`src/rtl/mux4_rr_arbiter.sv`:
```
// Round-robin arbiter sharing one 4:1 single-bit mux between four requesters.
// Optional forced rotation after HOLD_MAX cycles is enabled by `define MUX_ARB_TIMEOUT_EN.
module mux4_rr_arbiter #(
  parameter int HOLD_MAX = 4,
  parameter int HOLD_W   = 3
) (
  input  logic       clk,
  input  logic       rst,
  input  logic [3:0] req,
  input  logic [3:0] a,
  output logic [3:0] gnt,
  output logic [1:0] s,
  output logic       y,
  output logic       valid
);

  typedef enum logic {IDLE, GRANT} state_t;

  // Handshake: a requester holds req[i] high for as long as it wants the mux;
  // gnt/valid/y are registered and reflect req sampled at the previous edge.
  state_t            state;
  logic [1:0]        ptr;
  logic [HOLD_W-1:0] hold_cnt;

  logic       pick_found;
  logic [1:0] pick_idx;
  logic       rotate;
  logic       do_grant;
  logic       go_idle;

  // Returns {found, index}: first requester at or after p+1, wrapping 3->0.
  function automatic logic [2:0] rr_pick(input logic [3:0] r, input logic [1:0] p);
    logic [1:0] idx;
    rr_pick = 3'b000;
    for (int k = 4; k >= 1; k--) begin
      idx = p + 2'(k);
      if (r[idx]) rr_pick = {1'b1, idx};
    end
  endfunction

  always_comb begin
    {pick_found, pick_idx} = rr_pick(req, ptr);
  end

`ifdef MUX_ARB_TIMEOUT_EN
  assign rotate = (state == GRANT) && req[s] &&
                  (hold_cnt == HOLD_W'(HOLD_MAX)) && (|(req & ~gnt));
`else
  assign rotate = 1'b0;
`endif

  always_comb begin
    do_grant = 1'b0;
    go_idle  = 1'b0;
    case (state)
      IDLE: begin
        do_grant = pick_found;
        go_idle  = !pick_found;
      end
      GRANT: begin
        if (!req[s]) begin
          do_grant = pick_found;
          go_idle  = !pick_found;
        end else begin
          do_grant = rotate;
        end
      end
      default: go_idle = 1'b1;
    endcase
  end

  always_ff @(posedge clk) begin
    if (rst) begin
      state    <= IDLE;
      gnt      <= 4'b0000;
      s        <= 2'b00;
      y        <= 1'b0;
      valid    <= 1'b0;
      ptr      <= 2'd3;
      hold_cnt <= '0;
    end else if (do_grant) begin
      state    <= GRANT;
      gnt      <= 4'b0001 << pick_idx;
      s        <= pick_idx;
      y        <= a[pick_idx];
      valid    <= 1'b1;
      ptr      <= pick_idx;
      hold_cnt <= HOLD_W'(1);
    end else if (go_idle) begin
      state    <= IDLE;
      gnt      <= 4'b0000;
      y        <= 1'b0;
      valid    <= 1'b0;
      hold_cnt <= '0;
    end else begin
      // Owner keeps the mux: refresh data every cycle, saturate the hold count.
      y <= a[s];
      if (hold_cnt != {HOLD_W{1'b1}}) hold_cnt <= hold_cnt + HOLD_W'(1);
    end
  end

endmodule

```
`config.mk`:
```
export PLATFORM = asap7
export DESIGN_NAME = mux4_rr_arbiter
export DESIGN_NICKNAME = d
export VERILOG_FILES = /design/src/rtl/mux4_rr_arbiter.sv
export SDC_FILE = /design/constraint.sdc
export NUM_CORES = 1
export LEC_CHECK = 0
export BUFFER_PORTS_ARGS = -buffer_cell BUFx2_ASAP7_75t_R
export CORE_UTILIZATION = 56
export CORNER = BC
export DETAILED_ROUTE_END_ITERATION = 8
export PLACE_DENSITY = 0.85
export SLEW_MARGIN = 30
export SYNTH_ARGS = -nofsm -noshare
export SYNTH_HDL_FRONTEND = slang
export SYNTH_SLANG_ARGS = --single-unit
```
`constraint.sdc`:
```
# times in ps, capacitances in fF
create_clock -name clk -period 310 [get_ports clk]
set_input_delay 15.5 -clock clk [delete_from_list [all_inputs] [get_ports clk]]
set_output_delay 15.5 -clock clk [all_outputs]
set_load 2 [all_outputs]
```
`asap7_excerpts/config.mk`:
```
# From asap7/config.mk (excerpt)
# A value set with ?= is a default, which the design's own settings replace.
export DONT_USE_CELLS          = *x1p*_ASAP7* *xp*_ASAP7*
export DONT_USE_CELLS          += SDF* ICG*
export PLACE_DENSITY ?= 0.60
export MIN_ROUTING_LAYER       ?= M2
export MIN_CLK_ROUTING_LAYER   ?= M4
export MAX_ROUTING_LAYER       ?= M7
```
`asap7_excerpts/tech.lef`:
```
# From asap7/lef/asap7_tech_1x_201209.lef (excerpt)
LAYER M2
  TYPE ROUTING ;
  DIRECTION HORIZONTAL ;
  WIDTH 0.018 ;
  PITCH 0.045 0.036 ;
END M2
LAYER M3
  TYPE ROUTING ;
  DIRECTION VERTICAL ;
  PITCH 0.036 ;
  WIDTH 0.018 ;
END M3
LAYER M4
  TYPE ROUTING ;
  DIRECTION HORIZONTAL ;
  PITCH 0.048 ;
  WIDTH 0.024 ;
END M4
LAYER M5
  TYPE ROUTING ;
  DIRECTION VERTICAL ;
  PITCH 0.048 ;
  WIDTH 0.024 ;
END M5
LAYER M6
  TYPE ROUTING ;
  DIRECTION HORIZONTAL ;
  PITCH 0.064 ;
  WIDTH 0.032 ;
END M6
LAYER M7
  TYPE ROUTING ;
  DIRECTION VERTICAL ;
  PITCH 0.064 ;
  WIDTH 0.032 ;
  TYPE ROUTING ;
  DIRECTION VERTICAL ;
END M7
# From asap7/lef/asap7sc7p5t_28_R_1x_220121a.lef (excerpt)
SITE asap7sc7p5t
  CLASS CORE ;
  SIZE 0.054 BY 0.270 ;
END asap7sc7p5t
```
`asap7_excerpts/setRC.tcl`:
```
# From asap7/setRC.tcl (excerpt)
# Resistance in kohm and capacitance in fF, per um of wire. Final timing uses extracted values instead.
set_layer_rc -layer M2 -resistance 4.62311E-02 -capacitance 1.84542E-01
set_layer_rc -layer M3 -resistance 3.63251E-02 -capacitance 1.53955E-01
set_layer_rc -layer M4 -resistance 2.03083E-02 -capacitance 1.89434E-01
set_layer_rc -layer M5 -resistance 1.93005E-02 -capacitance 1.71593E-01
set_layer_rc -layer M6 -resistance 1.18619E-02 -capacitance 1.76146E-01
set_layer_rc -layer M7 -resistance 1.25311E-02 -capacitance 1.47030E-01
set_wire_rc -signal -resistance 3.23151E-02 -capacitance 1.73323E-01
set_wire_rc -clock -resistance 5.13971E-02 -capacitance 1.44549E-01
```
`asap7_excerpts/cells.lib`:
```
/* Parts of the Liberty data used for synthesis and timing (excerpt, values as in the source).
   Cells: for some kinds of gate, the type with the most total area after synthesis (run 1). Some
   cells of the worst setup path after layout (run 1) are included. Delay tables are given for some
   arcs of that path, cut to the rows and columns near its slews and loads. Where several tables fit
   an arc's edges, the slowest sets its delay; tables that set no delay on this path are left out.
   All files have the units and conditions of the first. Other cells, attributes and tables are
   omitted. */
/* asap7/lib/NLDM/asap7sc7p5t_AO_RVT_FF_nldm_211120.lib.gz */
library (asap7sc7p5t_AO_RVT_FF_nldm_211120) {
  delay_model : table_lookup;
  capacitive_load_unit (1,ff);
  leakage_power_unit : "1pW";
  time_unit : "1ps";
  voltage_unit : "1V";
  nom_temperature : 0;
  nom_voltage : 0.77;
  operating_conditions (PVT_0P77V_0C) {
    process : 1;
    temperature : 0;
    voltage : 0.77;
  }
  lu_table_template (delay_template_7x7_x1) {
    variable_1 : input_net_transition;
    variable_2 : total_output_net_capacitance;
  }
  cell (AO21x1_ASAP7_75t_R) {
    area : 0.08748;
    leakage_power () {
      value : 82.0151;
    }
    pin (Y) {
      direction : output;
      function : "(A1 * A2) + (B)";
      max_capacitance : 46.08;
    }
    pin (A1) {
      direction : input;
      capacitance : 0.620008;
    }
    pin (A2) {
      direction : input;
      capacitance : 0.634173;
    }
    pin (B) {
      direction : input;
      capacitance : 0.634463;
    }
  }
  cell (AOI22x1_ASAP7_75t_R) {
    area : 0.1458;
    pin (Y) {
      direction : output;
      function : "(!A1 * !B1) + (!A1 * !B2) + (!A2 * !B1) + (!A2 * !B2)";
      max_capacitance : 46.08;
      timing () {
        related_pin : "A1";
        timing_sense : negative_unate;
        timing_type : combinational;
        when : "(A2 * !B1 * B2)";
        cell_rise (delay_template_7x7_x1) {
          index_1 ("5, 10, 20, 40");
          index_2 ("5.76, 11.52, 23.04");
          values ( \
            "21.8148, 36.3995, 65.5489", \
            "23.3847, 37.9256, 67.0788", \
            "26.5343, 41.1224, 70.1051", \
            "33.1039, 47.7775, 76.7941" \
          );
        }
      }
    }
    pin (A1) {
      direction : input;
      capacitance : 1.19891;
    }
    pin (A2) {
      direction : input;
      capacitance : 1.33496;
    }
    pin (B1) {
      direction : input;
      capacitance : 1.10319;
    }
    pin (B2) {
      direction : input;
      capacitance : 1.24856;
    }
  }
}
/* asap7/lib/NLDM/asap7sc7p5t_INVBUF_RVT_FF_nldm_220122.lib.gz */
library (asap7sc7p5t_INVBUF_RVT_FF_nldm_211120) {
  cell (INVx1_ASAP7_75t_R) {
    area : 0.04374;
    leakage_power () {
      value : 32.6162;
    }
    pin (Y) {
      direction : output;
      function : "!A";
      max_capacitance : 46.08;
    }
    pin (A) {
      direction : input;
      capacitance : 0.683716;
    }
  }
}
/* asap7/lib/NLDM/asap7sc7p5t_OA_RVT_FF_nldm_211120.lib.gz */
library (asap7sc7p5t_OA_RVT_FF_nldm_211120) {
  lu_table_template (delay_template_7x7_x1) {
    variable_1 : input_net_transition;
    variable_2 : total_output_net_capacitance;
  }
  cell (OA31x2_ASAP7_75t_R) {
    area : 0.2187;
    pin (Y) {
      direction : output;
      function : "(A1 * B1) + (A2 * B1) + (A3 * B1)";
      max_capacitance : 92.16;
      timing () {
        related_pin : "A3";
        timing_sense : positive_unate;
        timing_type : combinational;
        cell_rise (delay_template_7x7_x1) {
          index_1 ("5, 10, 20, 40");
          index_2 ("1.44, 2.88");
          values ( \
            "18.4112, 21.1719", \
            "19.6394, 22.3431", \
            "22.4587, 25.1474", \
            "26.8276, 29.5638" \
          );
        }
      }
    }
    pin (A1) {
      direction : input;
      capacitance : 0.976859;
    }
    pin (A2) {
      direction : input;
      capacitance : 0.981166;
    }
    pin (A3) {
      direction : input;
      capacitance : 1.15869;
    }
    pin (B1) {
      direction : input;
      capacitance : 0.556164;
    }
  }
}
/* asap7/lib/NLDM/asap7sc7p5t_SIMPLE_RVT_FF_nldm_211120.lib.gz */
library (asap7sc7p5t_SIMPLE_RVT_FF_nldm_250407) {
  lu_table_template (delay_template_7x7) {
    variable_1 : input_net_transition;
    variable_2 : total_output_net_capacitance;
  }
  cell (AND2x2_ASAP7_75t_R) {
    area : 0.08748;
    cell_leakage_power : 91.3895;
    leakage_power () {
      value : 91.3895;
    }
    pin (Y) {
      direction : output;
      function : "(A * B)";
      max_capacitance : 92.16;
      timing () {
        related_pin : "A";
        timing_sense : positive_unate;
        timing_type : combinational;
        cell_fall (delay_template_7x7) {
          index_1 ("40, 80");
          index_2 ("1.44, 2.88");
          values ( \
            "25.0816, 27.4386", \
            "32.54, 35.0937" \
          );
        }
      }
    }
    pin (A) {
      direction : input;
      capacitance : 0.565527;
    }
    pin (B) {
      direction : input;
      capacitance : 0.577011;
    }
  }
  cell (OR3x1_ASAP7_75t_R) {
    area : 0.08748;
    pin (Y) {
      direction : output;
      function : "(A) + (B) + (C)";
      max_capacitance : 46.08;
      timing () {
        related_pin : "B";
        timing_sense : positive_unate;
        timing_type : combinational;
        cell_rise (delay_template_7x7) {
          index_1 ("10, 20, 40");
          index_2 ("0.72, 1.44, 2.88");
          values ( \
            "11.9354, 14.0183, 17.9308", \
            "14.0867, 16.209, 20.1569", \
            "16.8454, 18.9615, 22.9153" \
          );
        }
      }
    }
    pin (A) {
      direction : input;
      capacitance : 0.653695;
    }
    pin (B) {
      direction : input;
      capacitance : 0.613187;
    }
    pin (C) {
      direction : input;
      capacitance : 0.646268;
    }
  }
}
/* asap7/lib/NLDM/asap7sc7p5t_SEQ_RVT_FF_nldm_220123.lib */
library (asap7sc7p5t_SEQ_RVT_FF_nldm_220123) {
  lu_table_template (delay_template_7x7) {
    variable_1 : input_net_transition;
    variable_2 : total_output_net_capacitance;
  }
  cell (DFFHQNx1_ASAP7_75t_R) {
    area : 0.2916;
    leakage_power () {
      value : 150.698;
    }
    pin (QN) {
      direction : output;
      function : "IQN";
      max_capacitance : 46.08;
      timing () {
        related_pin : "CLK";
        timing_sense : non_unate;
        timing_type : rising_edge;
        cell_fall (delay_template_7x7) {
          index_1 ("10, 20");
          index_2 ("2.88, 5.76, 11.52, 23.04");
          values ( \
            "43.095, 51.954, 66.7169, 93.9906", \
            "45.8049, 54.6668, 69.46, 96.7046" \
          );
        }
      }
    }
    pin (CLK) {
      direction : input;
      capacitance : 0.52201;
    }
    pin (D) {
      direction : input;
      capacitance : 0.62135;
    }
    ff (IQN,IQNN) {
      clocked_on : "CLK";
      next_state : "!D";
    }
  }
}
```
# Cells and area after synthesis (run 1), for the excerpt's cell types
# synth_cells_by_type
cell_type	n	total_area_um2
DFFHQNx1	10	2.916
AND2x2	9	0.787
INVx1	15	0.656
AO21x1	6	0.525
OA31x2	1	0.219
OR3x1	2	0.175
AOI22x1	1	0.146
other types (19)	35	4.112
all cells	79	9.535

# Cell delays on the worst setup path of the routed design (run 1)
# With extracted wires. A load is pins plus wire; the timer also models wire resistance, so a delay can differ from the table's value at that load.
# layout_path_start
path_type	register -> register
launch_clk_at_ps	29.6
# layout_arcs
cell_type	arc	edges	wire_delay_in_ps	in_slew_ps	load_fF	cell_delay_ps	out_arrival_ps
DFFHQNx1	CLK to QN	rise to fall	0.0	15.1	6.13	54.2	83.7
AND2x2	A to Y	fall to fall	0.3	41.0	0.71	24.1	108.1
AO21x1	B to Y	fall to fall	0.1	6.6	1.29	17.0	125.2
AOI22x1	A1 to Y	fall to rise	0.1	10.1	13.81	42.3	167.6
AND4x2	B to Y	rise to rise	2.7	90.6	0.73	36.9	207.2
OR3x1	B to Y	rise to rise	0.1	10.8	1.45	14.2	221.4
OA31x2	A3 to Y	rise to rise	0.2	11.5	0.65	18.6	240.2
# layout_path_end
arrival_ps	240.2
required_ps	332.8
path_slack_ps	92.6

==> summary.md, run 1 <==
| Metric | Value |
|---|---|
| Outcome | complete, no violations |
| Fin crit share | 0.701 |
| RSZ-0062 raised after global routing | no |
| Hold Crit Class | in -> reg |
| Setup Fix Bufs, Post-CTS | 0 |
| Synthesized net count | 89 |
| Synth Instances | 79 |
| CTS Hold Buffers Added | 1 |
| Min Tclk post-route | 217 ps |
| Final instance area | 11.7 um2 |
| CTS buffer count | 3 |
| Mapped Area | 9.54 um2 |
| Fin cells | 127 |
| Slowest-stage cell, CP | DFFHQNx1 |
| WL/cell | 1.48 um |
| Clock Latency Late Sink | 30 ps |
| Height of the die | 6.13 um |
| # rows | 14 |
| Crit end category | flip-flop |
| Global route overflow | 0 |
| Total GRT Usage | 0.0708 |
| Sum Neg Setup Slack | 0 ps |
| Area after DPL | 11.3 um2 |
| Critical Path Start Type | flip-flop |
| I/O pin cnt | 18 |
| Avg Inst Size Synth | 0.121 um2 |
| R2r worst-path depth | 6 |
| Crit path required time | 333 ps |
| Die W | 6.13 um |
| DR vias/cell | 6.24 |
| CTS tree | done |
| WHS Path Cells | 3 |
| Post-DRT Antenna Nets | 0 |
| Seq/Total Area, Yosys | 0.306 |
| Worst slew pin tran | 90.8 ps |
| Initial core utilization | 0.623 |
| Peak supply drop | 3.92 mV |
| Synthesis Warnings | 1 |
| Slew Limit Fails | 0 |
| Setup violators final | 0 |
| Largest net degree at the start of global routing | 13 |
| Worst Path Max Fanout | 12 |
| CTS Buffer Depth | 2 |
| Drt pass-1 iters | 2 |
| Number of cells after detailed placement | 122 |
| First-pass GRT wire length | 327 um |
| Num Clock Sinks | 10 |
| Max-Cap Viols | 0 |
| Synth Register Bits | 10 |
| Crit path arrival time | 240 ps |
| Residual DRC | 0 |
| Vias | 793 |
| I/O Buffers | 17 |
| CP Class | reg -> reg |
| Post-DP HPWL | 141 um |
| Post-CTS Resized | 0 |
| Initial DRC Count | 7 |
| Fin. Hold Viols | 0 |
| Die Footprint | 37.5 um2 |
| Critical-path cell list | AND2x2, AO21x1, AOI22x1, AND4x2, OR3x1, OA31x2 |
| # diodes | 0 |
| Number of global-route vias before repair | 746 |
| Area Overhead vs Synth | 22.8% |
| Max incr delay on CP | 54 ps |
| Fmax | 4.60 GHz |
| Routability congestion estimate | 0.485 |
| Rel. slew slack | 0.716 |
| Worst-path clk slew | 15 ps |
| Fraction of layout cells with a size suffix above 1 | 0.444 |
| Core Region | 15.3 um2 |
| Root Buffer | BUFx2 |
| Clock Skews | 1.44 ps |
| Leakage | 6.59 nW |
| PD cells | 14300 mW/mm2 |
| H-tree levels | 1 |
| Nets | 110 |
| # fillers | 86 |
| Distinct cells, synth | 26 |
| Post-Route WL | 188 um |
[logic make-up (layout without fill, tap and decap cells)]
kind of cell	after synthesis	after routing	share of synthesized area
AO/OA/AOI/OAI	24	24	0.313
buffers and inverters	18	38	0.106
AND/OR/NAND/NOR	27	27	0.275
flip-flops	10	10	0.306
[metal layers]
layer | track usage | routed length, um
M3 | 0.130 | 88
M6 | 0 | 0
M5 | 0.0352 | 9
M4 | 0.0248 | 25
M2 | 0.159 | 64
M7 | 0 | 0
[synth_stat cells]
cell type	n	area share
DFFHQNx1	10	0.31
AND3x1	2	0.018
NAND2x1	4	0.037
AO32x1	1	0.012
OA211x2	3	0.037
OA21x2	3	0.032
NOR2x1	3	0.028
AND4x1	1	0.011
INVx1	15	0.069
AOI221x1	1	0.021
BUFx6f	2	0.031
OAI22x1	3	0.046
OR4x2	1	0.012
INVx2	1	0.0061
AOI21x1	2	0.024
OR3x1	2	0.018
AND4x2	3	0.037
AO21x1	6	0.055
AND2x4	1	0.015
AOI211x1	1	0.018
AOI22x1	1	0.015
NAND3x1	1	0.017
OA31x2	1	0.023
AO22x1	1	0.014
AO221x1	1	0.015
AND2x2	9	0.083
[state kept, by name (all words and copies together) (netlist names)]
register and cells:
ptr 2, y 1, state 1, gnt 4, s 2
[worst max-delay path, delay by kind of cell (launching register included)]
kind	cells	cell delay [ps]
simple gates	3	75
compound gates	3	78
flops	1	54
[metrics by stage]
step | power, mW | util | setup WS, ps | hold WS [ps]
after floorplan | 0.119 | - | 117 | 11.8
after global placement | 0.129 | 0.738 | 94.4 | 27.0
after detailed placement | 0.129 | 0.738 | 91.6 | 26.9
after CTS | 0.168 | 0.765 | 95.4 | 5.03
after global routing | 0.173 | 0.765 | 87.8 | 4.71
final | 0.167 | 0.765 | 92.6 | 4.98
[cell usage in the layout (no fill, tap or decap)]
cell type and n:
AOI221x1 1, AOI211x1 1, AO22x1 1, AO32x1 1, AO221x1 1, NOR2x1 3, OR3x1 2, OA31x2 1
INVx2 1, DFFHQNx1 10, AND4x1 1, AND3x1 2, OR4x2 1, AOI21x1 2, NAND2x1 4, OA21x2 3
OAI22x1 3, BUFx4f 1, AND4x2 3, INVx1 15, BUFx2 21, AO21x1 6, NAND3x1 1, AOI22x1 1
AND2x4 1, OA211x2 3, AND2x2 9
[final cells by class]
cell class | instances | area (um2) | area share
Multi-Input combinational cell | 51 | 5.61 | 0.479
Sequential cell | 10 | 2.92 | 0.249
Inverter | 16 | 0.714 | 0.0610
Clock buffer | 4 | 0.335 | 0.0286
Tap cell | 28 | 0.816 | 0.0697
Timing Repair Buffer | 18 | 1.31 | 0.112
[final timing paths]
check / slack (ps) / from / end
hold / removal: 5 / rst / s[1]
setup / recovery: 93 / s[1] / y
setup reg to reg: 93 / s[1] / y
hold reg to reg: 48 / gnt[2] / gnt[2]
[report_power, final]
part | switching [mW] | leakage, nW | internal (mW) | total (mW)
registers | 0.00701 | 1.57 | 0.0584 | 0.0654
clock network | 0.0181 | 0.217 | 0.0207 | 0.0388
logic | 0.0325 | 4.81 | 0.0307 | 0.0632
No activity file was read; power rests on OpenSTA's default activity.
==> inputs of run 2 (changes only) <==
CORE_UTILIZATION = 52   (was 56)
PLACE_DENSITY = 0.8   (was 0.85)
clock period = 210 ps   (was 310 ps; I/O delays follow)
==> run 2 against run 1 <==
Against the previous run:
- clock power is 48% higher
- combinational power is 56% higher
- worst setup slack worse by 70 ps
- via count is 0.88% higher
- register-to-register slack worse by 70 ps
- flip-flop and latch count stayed put
- global-route usage is 0.86 points lower
- first-iteration DRC count is 86% higher
- total power is 50% higher
- core utilization is 5.5 points lower
- non-clock buffer count is 4 higher
- count of clock-buffer cells in the layout stayed put
- critical endpoint is now s[0]
- largest cell class unchanged
- highest routed layer unchanged
==> summary.md, run 2 (same netlist as run 1, synthesis figures left out) <==
| Metric | Value |
|---|---|
| Outcome | complete, no violations (unchanged) |
| Vias | 800 (was 793) |
| Core Region | 17.1 um2 (was 15.3 um2) |
| Number of cells after detailed placement | 127 (was 122) |
| Die W | 6.28 um (was 6.13 um) |
| Area Overhead vs Synth | 26.9% (was 22.8%) |
| Clock Latency Late Sink | 30 ps (about the same) |
| Crit end category | flip-flop (unchanged) |
| WL/cell | 1.36 um (was 1.48 um) |
| PD cells | 20800 mW/mm2 (was 14300 mW/mm2) |
| CP startpoint | ptr[1] (was s[1]) |
| Total GRT Usage | 0.0622 (was 0.0708) |
| Biggest register | gnt (unchanged) |
| Drt pass-1 iters | 2 (unchanged) |
| Largest registers | gnt: 4 flops, ptr: 2 flops, s: 2 flops (unchanged) |
| Routing usage on M2 | 0.121 (was 0.159) |
| Num Clock Sinks | 10 (unchanged) |
| Post-DP HPWL | 148 um (was 141 um) |
| # fillers | 92 (was 86) |
| Fin. Hold Viols | 0 (unchanged) |
| Global route overflow | 0 (unchanged) |
| Max-Cap Viols | 0 (unchanged) |
| Root Buffer | BUFx2 (unchanged) |
| Reg-to-reg setup timing slack | 23 ps (was 93 ps) |
| Clock Skews | 1.63 ps (was 1.44 ps) |
| Number of global-route vias before repair | 737 (was 746) |
| Largest net degree at the start of global routing | 9 (was 13) |
| First-pass GRT wire length | 311 um (was 327 um) |
| DR vias/cell | 6.02 (was 6.24) |
| # rows | 15 (was 14) |
| GR Layer Usage M4 | 0.0227 (was 0.0248) |
| Max reg flops | 4 (unchanged) |
| Worst-path clk slew | 15 ps (about the same) |
| CTS buffer count | 3 (unchanged) |
| Reg2reg start | ptr[1] (was s[1]) |
| M3 Use GR | 0.116 (was 0.130) |
| CTS Buffer Depth | 2 (unchanged) |
| I/O pin cnt | 18 (unchanged) |
| Crit path required time | 232 ps (was 333 ps) |
| Post-Route WL | 181 um (was 188 um) |
| Post-DRT Antenna Nets | 0 (unchanged) |
| Slew Limit Fails | 0 (unchanged) |
| Initial core utilization | 0.559 (was 0.623) |
| Setup violators final | 0 (unchanged) |
| Min Tclk post-route | 187 ps (was 217 ps) |
| Height of the die | 6.28 um (was 6.13 um) |
| Nets | 114 (was 110) |
| FF/Latch Area | 2.92 um2 (unchanged) |
| Hold WS | 6.84 ps (was 4.98 ps) |
| Capture point of the worst path | s[0] (was y) |
| Setup Fix Bufs, Post-CTS | 0 (unchanged) |
| Most frequent cells in the layout | 22 x BUFx2, 15 x INVx1, 10 x DFFHQNx1 (was 21 x BUFx2, 15 x INVx1, 10 x DFFHQNx1) |
| Hold Crit Class | in -> reg (unchanged) |
| Fin worst setup slack | 23.0 ps (was 92.6 ps) |
| RSZ-0062 raised after global routing | no (unchanged) |
| Peak supply drop | 4.98 mV (was 3.92 mV) |
| Worst slack, placed | 19.3 ps (was 91.6 ps) |
| Residual DRC | 0 (unchanged) |
| I/O Buffers | 17 (unchanged) |
| Worst slew pin tran | 53.0 ps (was 90.8 ps) |
| CP Class | reg -> reg (unchanged) |
| Rel. slew slack | 0.834 (was 0.716) |
| Fin crit share | 0.890 (was 0.701) |
| R2r worst-path depth | 5 (was 6) |
| Critical Path Start Type | flip-flop (unchanged) |
| Fraction of layout cells with a size suffix above 1 | 0.466 (was 0.444) |
| Footprint of the multi-input gates | 5.61 um2 (unchanged) |
| Fin cells | 133 (was 127) |
| Gr busiest metal | M2 (unchanged) |
| Routability congestion estimate | 0.477 (was 0.485) |
| H-tree levels | 1 (unchanged) |
| RR Endpoint | s[0] (was y) |
| # diodes | 0 (unchanged) |
| Fmax | 5.35 GHz (was 4.60 GHz) |
| Worst Path Max Fanout | 6 (was 12) |
| Sum Neg Setup Slack | 0 ps (unchanged) |
| CTS tree | done (unchanged) |
| Crit path arrival time | 209 ps (was 240 ps) |
| Commonest non-fill, non-tap cell in the layout | BUFx2 (unchanged) |
| Initial DRC Count | 13 (was 7) |
| Leakage | 6.96 nW (was 6.59 nW) |
| Die Footprint | 39.5 um2 (was 37.5 um2) |
| Fin util | 0.709 (was 0.765) |
[run 2: changes by cell type in the layout (fill, tap and decap cells not counted), sizes merged]
| cell | delta |
|---|---|
| BUF | +4 |
[run 2: final cells by class]
| cell class | count | share of cell area |
|---|---|---|
| inverters | 16 | 0.0590 |
| well taps | 30 | 0.0723 |
| repair buffers | 22 | 0.136 |
| flip-flops and latches | 10 | 0.241 |
| multi-input cells | 51 | 0.464 |
| clock buffers | 4 | 0.0277 |
[run 2: layer usage]
| layer | routed length (um) | share of wire |
|---|---|---|
| M7 | 0 | 0 |
| M3 | 86 | 0.48 |
| M2 | 61 | 0.34 |
| M6 | 0 | 0 |
| M4 | 16 | 0.088 |
| M5 | 15 | 0.083 |
[run 2: worst min-delay path by stage]
stage / start / endpoint / slack (ps) / cells past startpoint
2_1_floorplan: rst / s[1] / 7 / 1
3_3_place_gp: rst / s[1] / 22 / 2
3_5_place_dp: rst / s[1] / 22 / 2
4_1_cts: rst / ptr[0] / 6 / 3
5_1_grt: a[1] / y / 5 / 3
6_report: a[1] / y / 7 / 3
[run 2: report_power, final]
| part | total (mW) | switching (mW) | internal, mW |
|---|---|---|---|
| Sequential | 0.0955 | 0.00933 | 0.0861 |
| Combinational | 0.0987 | 0.0497 | 0.0490 |
| Clock | 0.0574 | 0.0268 | 0.0306 |
| Total | 0.252 | 0.0858 | 0.166 |
[run 2: through the flow]
step / power (mW) / area [um2]
global route: 0.260 / 12.1
finish: 0.252 / 12.1
floorplan: 0.176 / 9.54
CTS: 0.252 / 12.1
detailed placement: 0.195 / 11.6
global placement: 0.195 / 11.6
[run 2: critical path: stages, from the launching register on]
cell	delay (ps)
DFFHQNx1	51
NAND2x1	15
AO22x1	20
AOI221x1	30
NAND3x1	37
OA211x2	25
[run 2: what timing repair did]
item,4_1_cts,5_1_grt
hold buffers,2,0
gates resized for setup,0,0
endpoints found under the hold margin,2,0
==> inputs of run 3 (changes only) <==
CORE_UTILIZATION = 47   (was 52)
PLACE_DENSITY = 0.76   (was 0.8)
SLEW_MARGIN = unset   (was 30)
clock period = 172 ps   (was 210 ps; I/O delays follow)
==> run 3 against run 2 <==
Against the previous run:
- the run now ends with setup timing unresolved
- count of clock-buffer cells in the layout is the same
- total power increased by 36%
- cell count increased by 9.0%
- sequential power up 23%
- critical path type unchanged
- largest cell class unchanged
==> summary.md, run 3 (same netlist as run 1, synthesis figures left out) <==
| Metric | Value |
|---|---|
| Outcome | finished, violations left (was complete, no violations) |
| Failing checks | setup timing |
| Footprint of the multi-input gates | 5.98 um2 (was 5.61 um2) |
| Global route overflow | 0 (unchanged) |
| Crit path required time | 195 ps (was 232 ps) |
| Die Footprint | 42.3 um2 (was 39.5 um2) |
| Fin crit share | 1.04 (was 0.890) |
| # fillers | 104 (was 92) |
| Die W | 6.50 um (was 6.28 um) |
| Setup violators final | 6 (was 0) |
| Most frequent cells in the layout | 22 x BUFx2, 15 x INVx1, 10 x BUFx3 (was 22 x BUFx2, 15 x INVx1, 10 x DFFHQNx1) |
| DR vias/cell | 5.83 (was 6.02) |
| Post-DRT Antenna Nets | 0 (unchanged) |
| Root Buffer | BUFx2 (unchanged) |
| Reg2reg start | s[1] (was ptr[1]) |
| I/O Buffers | 17 (unchanged) |
| Clock Skews | 1.53 ps (was 1.63 ps) |
| Nets | 124 (was 114) |
| Worst Path Max Fanout | 5 (was 6) |
| Largest registers | gnt: 4 flops, ptr: 2 flops, s: 2 flops (unchanged) |
| Fin cells | 145 (was 133) |
| Fraction of layout cells with a size suffix above 1 | 0.558 (was 0.466) |
| RR Endpoint | y (was s[0]) |
| Post-DP HPWL | 157 um (was 148 um) |
| Total GRT Usage | 0.0668 (was 0.0622) |
| Fmax | 5.60 GHz (was 5.35 GHz) |
| Hold Path End | ptr[0] (was y) |
| Crit end category | flip-flop (unchanged) |
| Hold path startpoint | rst (was a[1]) |
| Critical Path Start Type | flip-flop (unchanged) |
| # rows | 16 (was 15) |
| # diodes | 0 (unchanged) |
| Min Tclk post-route | 179 ps (was 187 ps) |
| Num Clock Sinks | 10 (unchanged) |
| CTS tree | done (unchanged) |
| RSZ-0062 raised after global routing | yes (was no) |
| Post-Route WL | 214 um (was 181 um) |
| Max reg flops | 4 (unchanged) |
| Routability congestion estimate | 0.495 (was 0.477) |
| I/O pin cnt | 18 (unchanged) |
| Wl on M2 | 68 um (was 61 um) |
| Commonest non-fill, non-tap cell in the layout | BUFx2 (unchanged) |
| CP Class | reg -> reg (unchanged) |
| Vias | 846 (was 800) |
| Clock Latency Late Sink | 30 ps (about the same) |
| Residual DRC | 0 (unchanged) |
| Reg-to-reg setup timing slack | -7 ps (was 23 ps) |
| Height of the die | 6.50 um (was 6.28 um) |
| Largest net degree at the start of global routing | 9 (unchanged) |
| H-tree levels | 1 (unchanged) |
| CTS buffer count | 3 (unchanged) |
| Slew Limit Fails | 0 (unchanged) |
| Core Region | 19.1 um2 (was 17.1 um2) |
| Routed M4 length | 15 um (was 16 um) |
| Worst slew pin tran | 38.9 ps (was 53.0 ps) |
| Max-Cap Viols | 0 (unchanged) |
| FF/Latch Area | 2.95 um2 (was 2.92 um2) |
| Number of cells after detailed placement | 136 (was 127) |
| Crit path arrival time | 202 ps (was 209 ps) |
| Initial core utilization | 0.498 (was 0.559) |
| Fin worst setup slack | -6.53 ps (was 23.0 ps) |
| Drt pass-1 iters | 2 (unchanged) |
| CTS Buffer Depth | 2 (unchanged) |
| Fin. Hold Viols | 0 (unchanged) |
| PD cells | 25200 mW/mm2 (was 20800 mW/mm2) |
| First-pass GRT wire length | 347 um (was 311 um) |
| Hold Crit Class | in -> reg (unchanged) |
| Rel. slew slack | 0.878 (was 0.834) |
| WL/cell | 1.48 um (was 1.36 um) |
| Area Overhead vs Synth | 42.7% (was 26.9%) |
| Leakage | 8.45 nW (was 6.96 nW) |
| Peak supply drop | 7.52 mV (was 4.98 mV) |
| Uppermost layer routed | M5 (unchanged) |
| Number of global-route vias before repair | 860 (was 737) |
| WHS Path Cells | 3 (unchanged) |
| Biggest register | gnt (unchanged) |
| M3 wire length | 113 um (was 86 um) |
| Initial DRC Count | 14 (was 13) |
| Worst-path clk slew | 16 ps (was 15 ps) |
| Hold WS | 2.79 ps (was 6.84 ps) |
| R2r worst-path depth | 6 (was 5) |
==> run 3: cell types whose count changed in the layout (fill, tap and decap cells not counted), sizes merged <==
cell / delta
BUF: +10
==> run 3: critical path, cell delays in order (launching register included) <==
cell and delay (ps):
DFFHQNx2 51, AND2x4 18, AO21x1 17, AOI22x1 21
AND4x2 31, OR3x1 13, OA31x2 18
==> run 3: power breakdown <==
| group | switching, mW | internal (mW) |
|---|---|---|
| clock network | 0.0340 | 0.0373 |
| registers | 0.0114 | 0.106 |
| logic | 0.0711 | 0.0834 |
==> run 3: through the flow <==
stage / setup slack (ps) / total power, mW / util / instance area (um2) / TNS (ps)
final: -6.53 / 0.343 / 0.711 / 13.6 / -22.8
after global routing: -10.8 / 0.353 / 0.711 / 13.6 / -45.1
after CTS: -6.12 / 0.337 / 0.699 / 13.4 / -26.8
after detailed placement: -14.6 / 0.256 / 0.652 / 12.5 / -68.3
after global placement: -13.6 / 0.254 / 0.652 / 12.5 / -59.6
after floorplan: -18.2 / 0.216 / - / 9.65 / -28.7
==> run 3: worst max-delay path by stage <==
stage	slack, ps	end	cells past startpoint	from
6_report	-7	y	6	s[1]
5_1_grt	-11	y	6	s[1]
4_1_cts	-6	y	6	s[1]
3_5_place_dp	-15	gnt[0]	7	s[1]
3_3_place_gp	-14	gnt[0]	7	s[1]
2_1_floorplan	-18	y	8	s[1]
==> run 3: layer usage <==
layer | global-route usage | vias up
M2 | 0.116 | 437
M6 | 0 | 0
M1 | - | 340
M5 | 0.0471 | 0
M3 | 0.139 | 51
M7 | 0 | -
M4 | 0.0250 | 18
==> run 3: area by class of cell <==
| class | count | area share |
|---|---|---|
| clock buffer | 4 | 0.0247 |
| inverter | 16 | 0.0525 |
| multi-input combinational | 51 | 0.439 |
| sequential | 10 | 0.217 |
| tap | 32 | 0.0686 |
| timing repair buffer | 32 | 0.198 |
==> run 3: what timing repair did <==
item / CTS / global route
hold buffers: 2 / 0
setup buffers: 2 / 1
endpoints found under the hold margin: 2 / 0
pin swaps: 8 / 8
setup endpoints to repair: 6 / 8
resized for setup: 2 / 5
